$ cat src/rtl/multdiv_ctrl.sv
`default_nettype none
// ============================================================================
//  Module      : multdiv_ctrl
//  Description : HI/LO sequencer for the multicycle MIPS datapath. Runs
//                iterative signed MULT/DIV (one operand bit per cycle), owns
//                HI and LO, and schedules MFHI/MFLO write-back around any
//                in-flight operation, stalling the main FSM while it waits.
//  Revision    : 1.0 - initial release
// ============================================================================
module multdiv_ctrl #(
    parameter int         ITER   = 32,
    parameter logic [3:0] SEL_LO = 4'b0100,
    parameter logic [3:0] SEL_HI = 4'b0101
) (
    input  logic        clk,
    input  logic        reset,
    input  logic        start_mult,
    input  logic        start_div,
    input  logic [31:0] op_a,
    input  logic [31:0] op_b,
    input  logic        mf_req,
    input  logic        mf_sel,
    input  logic [4:0]  mf_rd,
    output logic        busy,
    output logic        stall,
    output logic        done,
    output logic        div_zero,
    output logic [31:0] hi,
    output logic [31:0] lo,
    output logic [3:0]  mem_to_reg,
    output logic        reg_write,
    output logic [4:0]  wb_rd
);

    localparam int               CNT_W       = (ITER > 1) ? $clog2(ITER) : 1;
    localparam logic [CNT_W-1:0] c_LAST_ITER = CNT_W'(ITER - 1);

    localparam logic [2:0] c_IDLE = 3'd0;
    localparam logic [2:0] c_MULT = 3'd1;
    localparam logic [2:0] c_DIV  = 3'd2;
    localparam logic [2:0] c_FIX  = 3'd3;
    localparam logic [2:0] c_WB   = 3'd4;

    logic [2:0]       r_state;
    logic [CNT_W-1:0] r_cnt;
    // Mult: {partial product, remaining multiplier bits}.
    // Div : {partial remainder, dividend bits shifting into quotient}.
    logic [63:0]      r_acc;
    // Multiplicand magnitude for mult, divisor magnitude for div.
    logic [31:0]      r_operand;
    logic             r_isDiv;
    logic             r_negRes;
    logic             r_negRem;
    logic             r_pend;
    logic             r_mvSel;
    logic [4:0]       r_mvRd;
    logic [31:0]      r_hi;
    logic [31:0]      r_lo;
    logic             r_done;
    logic             r_divZero;

    logic [31:0]      w_absA;
    logic [31:0]      w_absB;
    logic [32:0]      w_mulSum;
    logic [32:0]      w_divShift;
    logic             w_divGe;
    logic [31:0]      w_divDiff;
    logic [63:0]      w_prod;
    logic [31:0]      w_quo;
    logic [31:0]      w_rem;
    logic             w_busy;
    logic             w_wb;

    // Operand magnitudes, one iteration step of each unit, and sign fix-up
    always_comb begin
        w_absA     = op_a[31] ? (32'd0 - op_a) : op_a;
        w_absB     = op_b[31] ? (32'd0 - op_b) : op_b;
        w_mulSum   = {1'b0, r_acc[63:32]} + {1'b0, (r_acc[0] ? r_operand : 32'd0)};
        w_divShift = r_acc[63:31];
        w_divGe    = (w_divShift >= {1'b0, r_operand});
        // When the trial succeeds the true difference is below the divisor,
        // so the low 32 bits hold it exactly.
        w_divDiff  = w_divShift[31:0] - r_operand;
        w_prod     = r_negRes ? (64'd0 - r_acc) : r_acc;
        w_quo      = r_negRes ? (32'd0 - r_acc[31:0]) : r_acc[31:0];
        w_rem      = r_negRem ? (32'd0 - r_acc[63:32]) : r_acc[63:32];
    end

    // Control FSM, iterative datapath, HI/LO and pending-move bookkeeping
    always_ff @(posedge clk or posedge reset) begin
        if (reset) begin
            r_state   <= c_IDLE;
            r_cnt     <= '0;
            r_acc     <= '0;
            r_operand <= '0;
            r_isDiv   <= 1'b0;
            r_negRes  <= 1'b0;
            r_negRem  <= 1'b0;
            r_pend    <= 1'b0;
            r_mvSel   <= 1'b0;
            r_mvRd    <= '0;
            r_hi      <= '0;
            r_lo      <= '0;
            r_done    <= 1'b0;
            r_divZero <= 1'b0;
        end else begin
            r_done <= 1'b0;
            case (r_state)
                c_IDLE: begin
                    if (start_mult) begin
                        r_operand <= w_absA;
                        r_acc     <= {32'd0, w_absB};
                        r_negRes  <= op_a[31] ^ op_b[31];
                        r_isDiv   <= 1'b0;
                        r_cnt     <= '0;
                        r_divZero <= 1'b0;
                        r_state   <= c_MULT;
                        if (mf_req) begin
                            r_pend  <= 1'b1;
                            r_mvSel <= mf_sel;
                            r_mvRd  <= mf_rd;
                        end
                    end else if (start_div && op_b == 32'd0) begin
                        // Nothing to compute: flag it and leave HI/LO alone.
                        r_divZero <= 1'b1;
                        r_done    <= 1'b1;
                        if (mf_req) begin
                            r_mvSel <= mf_sel;
                            r_mvRd  <= mf_rd;
                            r_pend  <= 1'b0;
                            r_state <= c_WB;
                        end
                    end else if (start_div) begin
                        r_operand <= w_absB;
                        r_acc     <= {32'd0, w_absA};
                        r_negRes  <= op_a[31] ^ op_b[31];
                        r_negRem  <= op_a[31];
                        r_isDiv   <= 1'b1;
                        r_cnt     <= '0;
                        r_divZero <= 1'b0;
                        r_state   <= c_DIV;
                        if (mf_req) begin
                            r_pend  <= 1'b1;
                            r_mvSel <= mf_sel;
                            r_mvRd  <= mf_rd;
                        end
                    end else if (mf_req || r_pend) begin
                        if (mf_req) begin
                            r_mvSel <= mf_sel;
                            r_mvRd  <= mf_rd;
                        end
                        r_pend  <= 1'b0;
                        r_state <= c_WB;
                    end
                end
                c_MULT, c_DIV: begin
                    if (r_state == c_MULT) begin
                        r_acc <= {w_mulSum, r_acc[31:1]};
                    end else if (w_divGe) begin
                        r_acc <= {w_divDiff, r_acc[30:0], 1'b1};
                    end else begin
                        r_acc <= {w_divShift[31:0], r_acc[30:0], 1'b0};
                    end
                    r_cnt <= r_cnt + CNT_W'(1);
                    if (r_cnt == c_LAST_ITER) begin
                        r_state <= c_FIX;
                    end
                    if (mf_req) begin
                        r_pend  <= 1'b1;
                        r_mvSel <= mf_sel;
                        r_mvRd  <= mf_rd;
                    end
                end
                c_FIX: begin
                    if (r_isDiv) begin
                        r_lo <= w_quo;
                        r_hi <= w_rem;
                    end else begin
                        {r_hi, r_lo} <= w_prod;
                    end
                    r_done <= 1'b1;
                    if (mf_req) begin
                        r_mvSel <= mf_sel;
                        r_mvRd  <= mf_rd;
                    end
                    if (mf_req || r_pend) begin
                        r_pend  <= 1'b0;
                        r_state <= c_WB;
                    end else begin
                        r_state <= c_IDLE;
                    end
                end
                c_WB: begin
                    // A request arriving during write-back is kept for IDLE.
                    if (mf_req) begin
                        r_pend  <= 1'b1;
                        r_mvSel <= mf_sel;
                        r_mvRd  <= mf_rd;
                    end
                    r_state <= c_IDLE;
                end
                default: r_state <= c_IDLE;
            endcase
        end
    end

    assign w_busy     = (r_state == c_MULT) || (r_state == c_DIV) || (r_state == c_FIX);
    assign w_wb       = (r_state == c_WB);
    assign busy       = w_busy;
    assign stall      = r_pend || (mf_req && w_busy);
    assign done       = r_done;
    assign div_zero   = r_divZero;
    assign hi         = r_hi;
    assign lo         = r_lo;
    assign reg_write  = w_wb;
    assign mem_to_reg = w_wb ? (r_mvSel ? SEL_HI : SEL_LO) : 4'b0000;
    assign wb_rd      = w_wb ? r_mvRd : 5'd0;

endmodule
`default_nettype wire

$ cat config.mk
export PLATFORM = ihp-sg13g2
export DESIGN_NAME = multdiv_ctrl
export DESIGN_NICKNAME = d
export VERILOG_FILES = /design/src/rtl/multdiv_ctrl.sv
export SDC_FILE = /design/constraint.sdc
export NUM_CORES = 1
export LEC_CHECK = 0
export BUFFER_PORTS_ARGS = -buffer_cell sg13g2_buf_2
export CAP_MARGIN = 10
export CORE_MARGIN = 20
export CORE_UTILIZATION = 26
export CTS_CLUSTER_SIZE = 4
export DETAILED_ROUTE_END_ITERATION = 16
export GPL_TIMING_DRIVEN = 0
export PLACE_DENSITY_LB_ADDON = 0.08
export SYNTH_ARGS = -nofsm -noshare
export SYNTH_HDL_FRONTEND = slang
export SYNTH_SLANG_ARGS = --single-unit
$ cat constraint.sdc
create_clock -name clk -period 7.15 [get_ports clk]
set_clock_uncertainty 0.1 [all_clocks]
set_input_delay 1.0725 -clock clk [delete_from_list [all_inputs] [get_ports clk]]
set_output_delay 1.0725 -clock clk [all_outputs]
set_load 0.01 [all_outputs]
==> key figures <==
STA
  • Max frequency: roughly 220 MHz
  • Worst slew pin tran: 480 ps
  • Slew HR: 0.808
  • Final min period: 4540 ps
  • Final worst-path cycle share: 0.635
  • Endpoints failing setup: 0
  • Fin. max-slew vios: 0
  • Max-fanout violation count: 2
  • Hold Vio Cnt, Final: 0
  • Setup tns final: 0 ps
  • RSZ-0062 raised after global routing: no

Drt
  • Remaining DRCs: 0
  • First-pass DRT Iterations: 4
  • WL final: 103,000 um
  • Total number of vias: approximately 17k
  • Vias per Instance: 6.36
  • WL/cell: roughly 39 um
  • Antenna viol nets, final: 0
  • Initial DRC count: 886

Clock tree
  • Post-CTS Setup Bufs: 0
  • Clk Latency, worst-skew pair: between 300 and 400 ps
  • Clock transition at path regs: roughly 20 ps
  • CTS tree: built
  • CTS Buffer Depth: 3
  • Htree depth: 5
  • CTS Hold Buffers Added: 0
  • Post_cts resized: 0
  • CTS Buf Count: 49
  • Sinks on Clock Net: 180
  • Root Driver: buf_16

Synthesis
  • Most used DFF post-synth: dfrbpq_1
  • #FFs+latches synth: 180
  • Mux share of post-synthesis cell area: 0.0295
  • Simple logic cell fraction of the synthesized area: 0.246
  • Syn Area/Cell: roughly 13 um2
  • Largest family of logic cells by synthesized area: simple AND/OR/NAND/NOR gates
  • XOR/XNOR share of the synthesized area: 0.125
  • Post-synthesis sequential area ratio: 0.305
  • Area fraction in compound gates after synthesis: 0.198
  • Post-Syn Instances: roughly 2.3k
  • Library cells used by synthesis: 34
  • Post-Syn Area: 0.0289 mm2
  • YS warnings: 1

Final layout
  • Area occupied by multi-input gates: about 0.017 mm2
  • Most frequent cells in the layout: 397 x buf_1, 351 x nand2_1, 335 x o21ai_1
  • Commonest non-fill, non-tap cell in the layout: buf_1
  • Design area: ~0.034 mm2
  • Fillers: ~7.6k
  • Fin util: 0.308
  • Fin nets: roughly 2.7k
  • Register area: 0.00882 mm2
  • Layout cell share with drive strength beyond 1: 0.0971
  • Synthesis-to-finish area growth: 16.7%

Run status
  • Status: finished, violations left
  • Failing checks: fanout limit

GRT
  • First-pass GRT wire length: about 140,000 um
  • GRT Overall Usage: 0.0955
  • Vias in the first global route: 17.1k
  • GR Overflow Total: 0
  • Initial antenna violation count: 0
  • Largest net degree at the start of global routing: 17

Setup path
  • Worst path slowest cell: buf_1
  • CP dominant cell by count: buf_1
  • Buf/Inv on CP: 15
  • Crit Path Class: flop to flop
  • Top delay family on crit path: buffers and inverters
  • CP arrival: 4610 ps
  • FF-to-FF setup slack: about 2600 ps
  • CP cell instances: buf_2, buf_1, buf_1, buf_1, buf_1, buf_1, buf_1, buf_1, buf_1, buf_1, buf_1, buf_1, buf_1, buf_1, buf_1, a21oi_1, a22oi_1, xnor2_1, a22oi_1, o21ai_1
  • CP peak stage delay: roughly 340 ps
  • WP data required: about 7200 ps
  • Critical path startpoint category: flop
  • CP Max Fanout: 8
  • Worst Setup End Kind: flop

Floorplan
  • Initial Util: 0.264
  • Full die area: approximately 0.14 mm2
  • Die height: between 300 and 400 um
  • Chip width: 373 um
  • # IOs: 153
  • Core area: ~0.11 mm2
  • Tap cells: 0
  • Rows: just under 90

Pwr
  • Internal: approximately 5000 uW
  • Combinational share of power: 0.580
  • Switching Share: 0.429
  • Clock share of power: 0.166
  • Lkg Pwr: between 4 and 5 uW
  • Sw power: between 3000 and 4000 uW
  • Maximum VDD drop: around 7400 uV
  • Reg power frac: 0.254
  • Pwr dens: 257 mW/mm2

Min path
  • Hold WC Path Type: flop to flop

Flow run
  • Maxcap violations: 0

Placed design
  • PortBufs: between 100 and 150
  • Area after DPL: about 0.031 mm2
  • Routability congestion estimate from global placement: approximately 0.53
  • Detailed placement HPWL: around 85,000 um
cells by family (layout without fill, tap and decap cells):
group,after synthesis,count (layout)
xor gates and xnor gates,248,248
other,1,6
DFF,180,180
and+or+nand+nor,843,843
muxes,47,47
AOI/OAI and AO/OA,601,601
buffers and inverters,343,716
registers in the layout (all words and copies together), names as in the netlist:
signal     count
r_acc         64
hi            32
lo            32
r_operand     32
r_cnt          5
r_mvRd         5
r_state        3
div_zero       1
done           1
r_isDiv        1
r_mvSel        1
r_negRem       1
r_negRes       1
r_pend         1
metrics by stage:
step                setup WS [ps]  cells  power, uW  hold WS (ps)
detailed placement           2230   2576       7240           175
global route                 2270   2637       9290           191
floorplan                    2710   2264       5450           170
finish                       2610   2641       8660           177
CTS                          2530   2637       8700           181
global placement              645   2402       6950           173
cells in the mapped netlist (11+ instances only):
cell	number	area share
nand2_1	351	0.088
o21ai_1	335	0.11
buf_1	223	0.056
dfrbpq_1	180	0.31
a21oi_1	177	0.056
xnor2_1	170	0.085
nor2_1	131	0.033
xor2_1	78	0.039
inv_1	63	0.012
and2_1	60	0.019
a22oi_1	52	0.020
nand3_1	52	0.016
nand2b_1	49	0.015
nor2b_1	48	0.015
mux2_1	47	0.030
nor3_1	38	0.012
buf_2	30	0.0094
or2_1	28	0.0088
a221oi_1	23	0.012
nand4_1	19	0.0072
buf_8	16	0.013
or3_1	16	0.0070
a21o_1	14	0.0062
nor4_1	12	0.0045
buf_4	11	0.0055
layer usage:
metal   vias up  track usage  routed length (um)
Metal1     8415            -                   -
Metal2     7992        0.223               51000
Metal3      388        0.163               48300
Metal5        -            0                   2
Metal4        2      0.00227                3300
power groups by stage:
stage | registers [uW] | logic (uW) | clock network, uW
2_1_floorplan | 2230 | 3220 | 0
3_3_place_gp | 2230 | 4720 | 0
3_5_place_dp | 2210 | 5030 | 0
4_1_cts | 2200 | 5050 | 1450
5_1_grt | 2230 | 5560 | 1500
6_report | 2200 | 5020 | 1430
layout make-up:
| cell class | count | area share |
|---|---|---|
| antenna | 4 | 0.000646 |
| clock inverter | 12 | 0.00194 |
| clock buffer | 49 | 0.0659 |
| timing repair buffer | 312 | 0.0746 |
| buffer | 280 | 0.0720 |
| tie | 2 | 0.000431 |
| inverter | 63 | 0.0102 |
| sequential | 180 | 0.262 |
| multi-input combinational | 1739 | 0.513 |
worst register-to-register path: stages (launching register included):
cell and delay [ps]:
dfrbpq_1 170, buf_2 180, buf_1 190, buf_1 280, buf_1 240, buf_1 270
buf_1 210, buf_1 220, buf_1 190, buf_1 230, buf_1 220, buf_1 260
buf_1 260, buf_1 310, buf_1 230, buf_1 340, a21oi_1 150, a22oi_1 110
xnor2_1 120, a22oi_1 70, o21ai_1 70
final timing paths:
check,start,to,depth (start not counted)
max,r_acc[0]$_DFFE_PP0P_,r_acc[49]$_DFFE_PP0P_,20
min,hi[16]$_DFFE_PP0P_,hi[16]$_DFFE_PP0P_,2
max reg2reg,r_acc[0]$_DFFE_PP0P_,r_acc[49]$_DFFE_PP0P_,20
min reg2reg,hi[16]$_DFFE_PP0P_,hi[16]$_DFFE_PP0P_,2
max in group asynchronous,reset,r_acc[1]$_DFFE_PP0P_,6
min in group asynchronous,reset,hi[28]$_DFFE_PP0P_,4
Note: power is estimated with default switching activity, not from simulation.
